[config.mk]
export PLATFORM = asap7
export DESIGN_NAME = prefix_sub_flat
export DESIGN_NICKNAME = d
export VERILOG_FILES = /design/src/rtl/prefix_sub_if.sv /design/src/rtl/prefix_sub.sv /design/src/flat_wrapper.sv
export SDC_FILE = /design/constraint.sdc
export NUM_CORES = 1
export LEC_CHECK = 0
export BUFFER_PORTS_ARGS = -buffer_cell BUFx3_ASAP7_75t_R
export CAP_MARGIN = 10
export CORE_MARGIN = 1
export CORE_UTILIZATION = 55
export CORNER = BC
export DETAILED_ROUTE_END_ITERATION = 12
export PLACE_DENSITY = 0.86
export SYNTH_ARGS = -nofsm -noshare
export SYNTH_HDL_FRONTEND = slang
export SYNTH_SLANG_ARGS = --single-unit
[constraint.sdc]
# times in ps, capacitances in fF
create_clock -name clk -period 375 [get_ports clk]
set_input_delay 18.75 -clock clk [delete_from_list [all_inputs] [get_ports clk]]
set_output_delay 18.75 -clock clk [all_outputs]
set_load 1 [all_outputs]
[src/rtl/prefix_sub_if.sv]
// Operand/result handshake bundle for prefix_sub.
// The op port exists only when PREFIX_SUB_ADD_MODE_EN is defined.
interface prefix_sub_if #(
   parameter int WIDTH = 32
);
   logic             in_valid;
   logic             in_ready;
   logic [WIDTH-1:0] x;
   logic [WIDTH-1:0] y;
   logic             bin;
`ifdef PREFIX_SUB_ADD_MODE_EN
   logic             op;
`endif
   logic             out_valid;
   logic             out_ready;
   logic [WIDTH-1:0] d;
   logic             bout;
   logic             zero;
   logic             ovf;
   logic             lt_u;
   logic             lt_s;

   modport master (
`ifdef PREFIX_SUB_ADD_MODE_EN
      output op,
`endif
      output in_valid, x, y, bin, out_ready,
      input  in_ready, out_valid, d, bout, zero, ovf, lt_u, lt_s
   );

   modport slave (
`ifdef PREFIX_SUB_ADD_MODE_EN
      input  op,
`endif
      input  in_valid, x, y, bin, out_ready,
      output in_ready, out_valid, d, bout, zero, ovf, lt_u, lt_s
   );
endinterface

[src/rtl/prefix_sub.sv]
// Pipelined Kogge-Stone subtractor/comparator with valid/ready and a global stall.
// Define PREFIX_SUB_ADD_MODE_EN to add the op input (op=1 selects add).
module prefix_sub #(
   parameter int WIDTH = 32
) (
   input logic         clk,
   input logic         rst,
   prefix_sub_if.slave bus
);
   localparam int LEVELS = $clog2(WIDTH);

   typedef struct packed {
      logic [WIDTH-1:0] g;
      logic [WIDTH-1:0] a;
   } ga_t;

   // One Kogge-Stone level: combine each bit with the group 'span' bits below it.
   function automatic ga_t prefix_level(input ga_t cur, input int span);
      ga_t nxt;
      nxt = cur;
      for (int i = 0; i < WIDTH; i++) begin
         if (i >= span) begin
            nxt.g[i] = cur.g[i] | (cur.a[i] & cur.g[i-span]);
            nxt.a[i] = cur.a[i] & cur.a[i-span];
         end
      end
      return nxt;
   endfunction

   logic             vld_p [0:LEVELS+1];
   logic [WIDTH-1:0] p_p   [0:LEVELS];
   ga_t              ga_p  [0:LEVELS];
   logic             c0_p  [0:LEVELS];
   logic             xm_p  [0:LEVELS];
   logic             ym_p  [0:LEVELS];
   logic             op_p  [0:LEVELS];

   logic [WIDTH-1:0] d_q;
   logic             bout_q, zero_q, ovf_q, lt_u_q, lt_s_q;

   logic             stall;
   logic             op_in;
   logic [WIDTH-1:0] yy;
   ga_t              ga_nxt [1:LEVELS];
   ga_t              ga_fold;
   logic [WIDTH-1:0] carries, d_n;
   logic             cout, bout_n, ovf_n;

`ifdef PREFIX_SUB_ADD_MODE_EN
   assign op_in = bus.op;
`else
   assign op_in = 1'b0;
`endif

   assign stall         = vld_p[LEVELS+1] & ~bus.out_ready;
   assign bus.in_ready  = ~stall;
   assign bus.out_valid = vld_p[LEVELS+1];
   assign bus.d         = d_q;
   assign bus.bout      = bout_q;
   assign bus.zero      = zero_q;
   assign bus.ovf       = ovf_q;
   assign bus.lt_u      = lt_u_q;
   assign bus.lt_s      = lt_s_q;

   // Subtract runs as x + ~y + ~bin; add mode bypasses both inversions.
   assign yy = op_in ? bus.y : ~bus.y;

   always_comb begin
      ga_fold      = ga_p[0];
      ga_fold.g[0] = ga_p[0].g[0] | (ga_p[0].a[0] & c0_p[0]);
      for (int k = 1; k <= LEVELS; k++) begin
         ga_nxt[k] = prefix_level((k == 1) ? ga_fold : ga_p[k-1], 1 << (k - 1));
      end
   end

   // Final stage: the MSB carry-out is rebuilt from the carried operand MSBs.
   always_comb begin
      carries = {ga_p[LEVELS].g[WIDTH-2:0], c0_p[LEVELS]};
      d_n     = p_p[LEVELS] ^ carries;
      cout    = (xm_p[LEVELS] & ym_p[LEVELS]) |
                ((xm_p[LEVELS] | ym_p[LEVELS]) & carries[WIDTH-1]);
      bout_n  = op_p[LEVELS] ? cout : ~cout;
      ovf_n   = carries[WIDTH-1] ^ cout;
   end

   always_ff @(posedge clk) begin
      if (rst) begin
         for (int k = 0; k <= LEVELS + 1; k++) vld_p[k] <= 1'b0;
         for (int k = 0; k <= LEVELS; k++) begin
            p_p[k]  <= '0;
            ga_p[k] <= '0;
            c0_p[k] <= 1'b0;
            xm_p[k] <= 1'b0;
            ym_p[k] <= 1'b0;
            op_p[k] <= 1'b0;
         end
         d_q    <= '0;
         bout_q <= 1'b0;
         zero_q <= 1'b0;
         ovf_q  <= 1'b0;
         lt_u_q <= 1'b0;
         lt_s_q <= 1'b0;
      end else if (!stall) begin
         // Stage 0: bitwise propagate/generate/alive and carry-in
         vld_p[0]  <= bus.in_valid;
         p_p[0]    <= bus.x ^ yy;
         ga_p[0].g <= bus.x & yy;
         ga_p[0].a <= (bus.x & yy) | (bus.x ^ yy);
         c0_p[0]   <= op_in ? bus.bin : ~bus.bin;
         xm_p[0]   <= bus.x[WIDTH-1];
         ym_p[0]   <= yy[WIDTH-1];
         op_p[0]   <= op_in;
         // Stages 1..LEVELS: one prefix level each
         for (int k = 1; k <= LEVELS; k++) begin
            vld_p[k] <= vld_p[k-1];
            p_p[k]   <= p_p[k-1];
            ga_p[k]  <= ga_nxt[k];
            c0_p[k]  <= c0_p[k-1];
            xm_p[k]  <= xm_p[k-1];
            ym_p[k]  <= ym_p[k-1];
            op_p[k]  <= op_p[k-1];
         end
         // Output stage: difference and flags
         vld_p[LEVELS+1] <= vld_p[LEVELS];
         d_q    <= d_n;
         bout_q <= bout_n;
         zero_q <= (d_n == '0);
         ovf_q  <= ovf_n;
         lt_u_q <= op_p[LEVELS] ? 1'b0 : bout_n;
         lt_s_q <= op_p[LEVELS] ? 1'b0 : (d_n[WIDTH-1] ^ ovf_n);
      end
   end
endmodule

[src/flat_wrapper.sv]
// flat-port wrapper written by rule: the top's interface ports become plain ports
module prefix_sub_flat 
#(
   parameter int WIDTH = 32
)
  (clk, rst, bus_in_valid, bus_x, bus_y, bus_bin, bus_out_ready, bus_in_ready, bus_out_valid, bus_d, bus_bout, bus_zero, bus_ovf, bus_lt_u, bus_lt_s);
  prefix_sub_if #(.WIDTH(WIDTH)) bus_i ();
  input logic clk;
  input logic rst;
  input wire logic [$bits(bus_i.in_valid)-1:0] bus_in_valid;
  input wire logic [$bits(bus_i.x)-1:0] bus_x;
  input wire logic [$bits(bus_i.y)-1:0] bus_y;
  input wire logic [$bits(bus_i.bin)-1:0] bus_bin;
  input wire logic [$bits(bus_i.out_ready)-1:0] bus_out_ready;
  output wire logic [$bits(bus_i.in_ready)-1:0] bus_in_ready;
  output wire logic [$bits(bus_i.out_valid)-1:0] bus_out_valid;
  output wire logic [$bits(bus_i.d)-1:0] bus_d;
  output wire logic [$bits(bus_i.bout)-1:0] bus_bout;
  output wire logic [$bits(bus_i.zero)-1:0] bus_zero;
  output wire logic [$bits(bus_i.ovf)-1:0] bus_ovf;
  output wire logic [$bits(bus_i.lt_u)-1:0] bus_lt_u;
  output wire logic [$bits(bus_i.lt_s)-1:0] bus_lt_s;
  assign bus_i.in_valid = bus_in_valid;
  assign bus_i.x = bus_x;
  assign bus_i.y = bus_y;
  assign bus_i.bin = bus_bin;
  assign bus_i.out_ready = bus_out_ready;
  assign bus_in_ready = bus_i.in_ready;
  assign bus_out_valid = bus_i.out_valid;
  assign bus_d = bus_i.d;
  assign bus_bout = bus_i.bout;
  assign bus_zero = bus_i.zero;
  assign bus_ovf = bus_i.ovf;
  assign bus_lt_u = bus_i.lt_u;
  assign bus_lt_s = bus_i.lt_s;
  prefix_sub #(.WIDTH(WIDTH)) u_core (.clk(clk), .rst(rst), .bus(bus_i));
endmodule
==> results.json <==
{
  "run_status": "completed",
  "worst-endpoint-arrival_ps": 322,
  "clock.fmax_mhz": 2930,
  "number_of_vias_per_cell_after_detailed_routing": 7.84,
  "relSlewSlack_pct": 15.7,
  "fp.coreArea_sq_um": 609,
  "die_area_sq_um": 721,
  "m4_wirelength_microns": 543,
  "synth_warnings": 8,
  "routed-wl-m3_microns": 3330,
  "ctsLongestPathBuffers": 3,
  "routed-via-count": 22200,
  "drt_first_iter_violations": 980,
  "route.final.wire_length_microns": 6540,
  "dp_cells": 2514,
  "syn_inst": 2377,
  "maximum_clock_skew_at_final_layout_ps": 10.4,
  "antenna_cells": 0,
  "dieWidth_microns": 26.9,
  "worst-slew-pin-transition_ps": 270,
  "grt_start_max_net_pins": 110,
  "floorplan.die.height_microns": 26.9,
  "timing.final.setup_violations": 0,
  "first_global_vias": 20100,
  "drc": 0,
  "power-per-cell-area_nw_per_um2": 11800,
  "n_fill_cell": 2498,
  "drive_gt1_share_pct": 41.1,
  "worstSkewPairLatency_ps": 81,
  "mappedNetlistNets": 2446,
  "portBuffers": 107,
  "cellLeakagePower_nw": 239,
  "share_of_async_settable_or_async_resettable_flops_after_synthesis_pct": 0,
  "globalRouteOverflowTotal": 0,
  "cts_root_buf": "BUFx8_ASAP7_75t_R",
  "worstPathRequired_ps": 356,
  "clock_tree_from_tritoncts": "done",
  "cpPeakStageDelay_ps": 48,
  "detailedRoute.firstPassIterationCount": 4,
  "synth-seq-cells": 564,
  "grt_pass1_wl_microns": 10300,
  "h-tree-depth": 1,
  "ir_worst_vdd_v": 0.00475,
  "timing.critical_path.fanout_max": 109,
  "finalHoldViolations": 0,
  "drt-m2-wl_microns": 2530,
  "crit_slowest_cell": "DFFHQNx1_ASAP7_75t_R",
  "mean_instance_size_in_the_synthesized_netlist_sq_um": 0.143,
  "register_clock_pin_slew_on_the_reported_worst_setup_and_hold_paths_ps": 17,
  "wire_per_inst_microns": 2.31,
  "cell_breakdown_of_the_critical_path": "NOR2x2, INVx11, BUFx3, BUFx3",
  "area_growth_syn_to_layout_pct": 9.94,
  "starting_utilization_of_the_core_area_pct": 55.8,
  "gr-usage-all-layers_pct": 10.5,
  "post-route-period-util_pct": 90.9,
  "path_delay_family": "buffers and inverters",
  "final.min_clock_period_ps": 341,
  "dp.final_hpwl_microns": 4130,
  "route.antenna.remaining_nets": 0,
  "maxCapViolCount": 0,
  "synth_sequential_area_ratio_pct": 48.4,
  "most-common-layout-cells": "DFFHQNx1_ASAP7_75t_R, OA211x2_ASAP7_75t_R, NAND2x1_ASAP7_75t_R",
  "final_cell_count_no_fill": 2837,
  "synth_flop_cell": "DFFHQNx1_ASAP7_75t_R",
  "grt_setup_unrepaired": "false",
  "final_common_cell": "DFFHQNx1_ASAP7_75t_R",
  "aggregate_negative_setup_slack_ps": 0,
  "clock_sink_count": 564,
  "timing.final.max_slew_violations": 0,
  "setup.worst_path.end_class": "primary output",
  "post_synth_num_cell_types": 31,
  "num-nets-final": 2703,
  "gp_congestion": 0.560,
  "hold_class": "in2reg",
  "setup.worst_path.class": "reg2out",
  "timing.critical_path.from_type": "flip-flop",
  "design.portCount": 108,
  "worst-path-buf-inv": 3,
  "path_common_cell": "BUFx3_ASAP7_75t_R",
  "rows": 91,
  "cts_made_buffers": 27,
  "syn_area_sq_um": 340
}
[cells in the mapped netlist, types with 4 or more instances]
library cell          count  area (sq um)
DFFHQNx1_ASAP7_75t_R    564           164
OA211x2_ASAP7_75t_R     359          41.9
NAND2x1_ASAP7_75t_R     306          26.8
INVx1_ASAP7_75t_R       267          11.7
OA21x2_ASAP7_75t_R      200          20.4
NOR2x1_ASAP7_75t_R      128          11.2
OR3x1_ASAP7_75t_R       127          11.1
BUFx2_ASAP7_75t_R       118          8.60
AOI211x1_ASAP7_75t_R     81          14.2
OAI22x1_ASAP7_75t_R      45          6.56
AND2x2_ASAP7_75t_R       33          2.89
BUFx3_ASAP7_75t_R        33          2.89
AO22x1_ASAP7_75t_R       31          4.07
XNOR2x2_ASAP7_75t_R      23          3.69
BUFx12f_ASAP7_75t_R      11          2.89
BUFx4f_ASAP7_75t_R       10          1.17
BUFx6f_ASAP7_75t_R        9          1.31
XOR2x2_ASAP7_75t_R        8          1.28
AND4x1_ASAP7_75t_R        4         0.408
[state kept, by name (all words and copies together), names as in the netlist]
| register | flops |
|---|---|
| u_core.ga_p | 311 |
| u_core.p_p | 192 |
| u_core.bus.d | 32 |
| u_core.vld_p | 7 |
| u_core.c0_p | 6 |
| u_core.xm_p | 6 |
| u_core.ym_p | 6 |
| u_core.bus.bout | 1 |
| u_core.bus.lt_s | 1 |
| u_core.bus.ovf | 1 |
| u_core.bus.zero | 1 |
[power breakdown]
| group | internal, mW | leakage, nW | switching [mW] | total, mW |
|---|---|---|---|---|
| clock | 0.824 | 11.6 | 0.815 | 1.64 |
| combinational | 0.217 | 136 | 0.160 | 0.377 |
| sequential | 2.34 | 92.2 | 0.0644 | 2.41 |
| total | 3.38 | 239 | 1.04 | 4.42 |
[repair_timing]
item | in CTS | in global routing
resized for setup | 0 | 0
hold buffers | 272 | 1
hold endpoints to repair | 176 | 3
setup buffers | 0 | 0
[area by class of cell]
cell class	count	area, sq um	share of cell area [%]
clock buffer	39	10.6	2.84
timing repair buffer	409	32.7	8.76
inverter	268	11.9	3.19
multi-input combinational	1364	147	39.3
sequential	564	164	44.0
tap	182	5.31	1.42
clock inverter	11	1.85	0.496
[worst reg2reg max path, stage by stage (launching register included)]
cell and delay, ps:
DFFHQNx1_ASAP7_75t_R 47, NOR2x2_ASAP7_75t_R 42, INVx11_ASAP7_75t_R 40, BUFx6f_ASAP7_75t_R 95, OA211x2_ASAP7_75t_R 80, AOI211x1_ASAP7_75t_R 12
[through the flow]
| step | util, % | setup WS [ps] | instance area (sq um) | hold slack (ps) | total power, mW |
|---|---|---|---|---|---|
| after floorplan | - | 203 | 340 | 33.4 | 2.73 |
| after global placement | 56.0 | 102 | 341 | 34.3 | 2.79 |
| after detailed placement | 56.0 | 93.8 | 341 | 34.6 | 2.79 |
| after CTS | 61.3 | 58.4 | 373 | 0.0368 | 4.42 |
| after global routing | 61.3 | 33.5 | 374 | 0.118 | 4.50 |
| final | 61.3 | 34.0 | 374 | 2.07 | 4.42 |
[layer usage]
layer  up-vias  part of all wire [%]  global-route usage [%]
M1        8598                     -                       -
M5           2                   2.1                    1.68
M7           -                 0.061                  0.0615
M3        1297                    51                    22.2
M4         118                   8.3                    1.58
M2       12200                    39                    25.4
M6           2                     0                       0
[logic make-up after synthesis]
kind of cell | synth area share [%]
simple gates | 15.8
xor+xnor | 1.62
compound gates | 25.7
fa+ha+maj | 0.0386
flops | 48.4
buf+inv | 8.42
[final timing paths]
path	start	to	slack (ps)	cells after the start
hold reg to reg	u_core.ga_p[0][316]	u_core.ga_p[0][316]	35	1
hold / removal	bus_y[13]	u_core.ga_p[0][45]	2	7
setup reg to reg	u_core.vld_p[0][6]	u_core.ga_p[0][369]	42	5
setup / recovery	u_core.vld_p[0][6]	bus_in_ready	34	4
No activity file was read; power rests on OpenSTA's default activity.
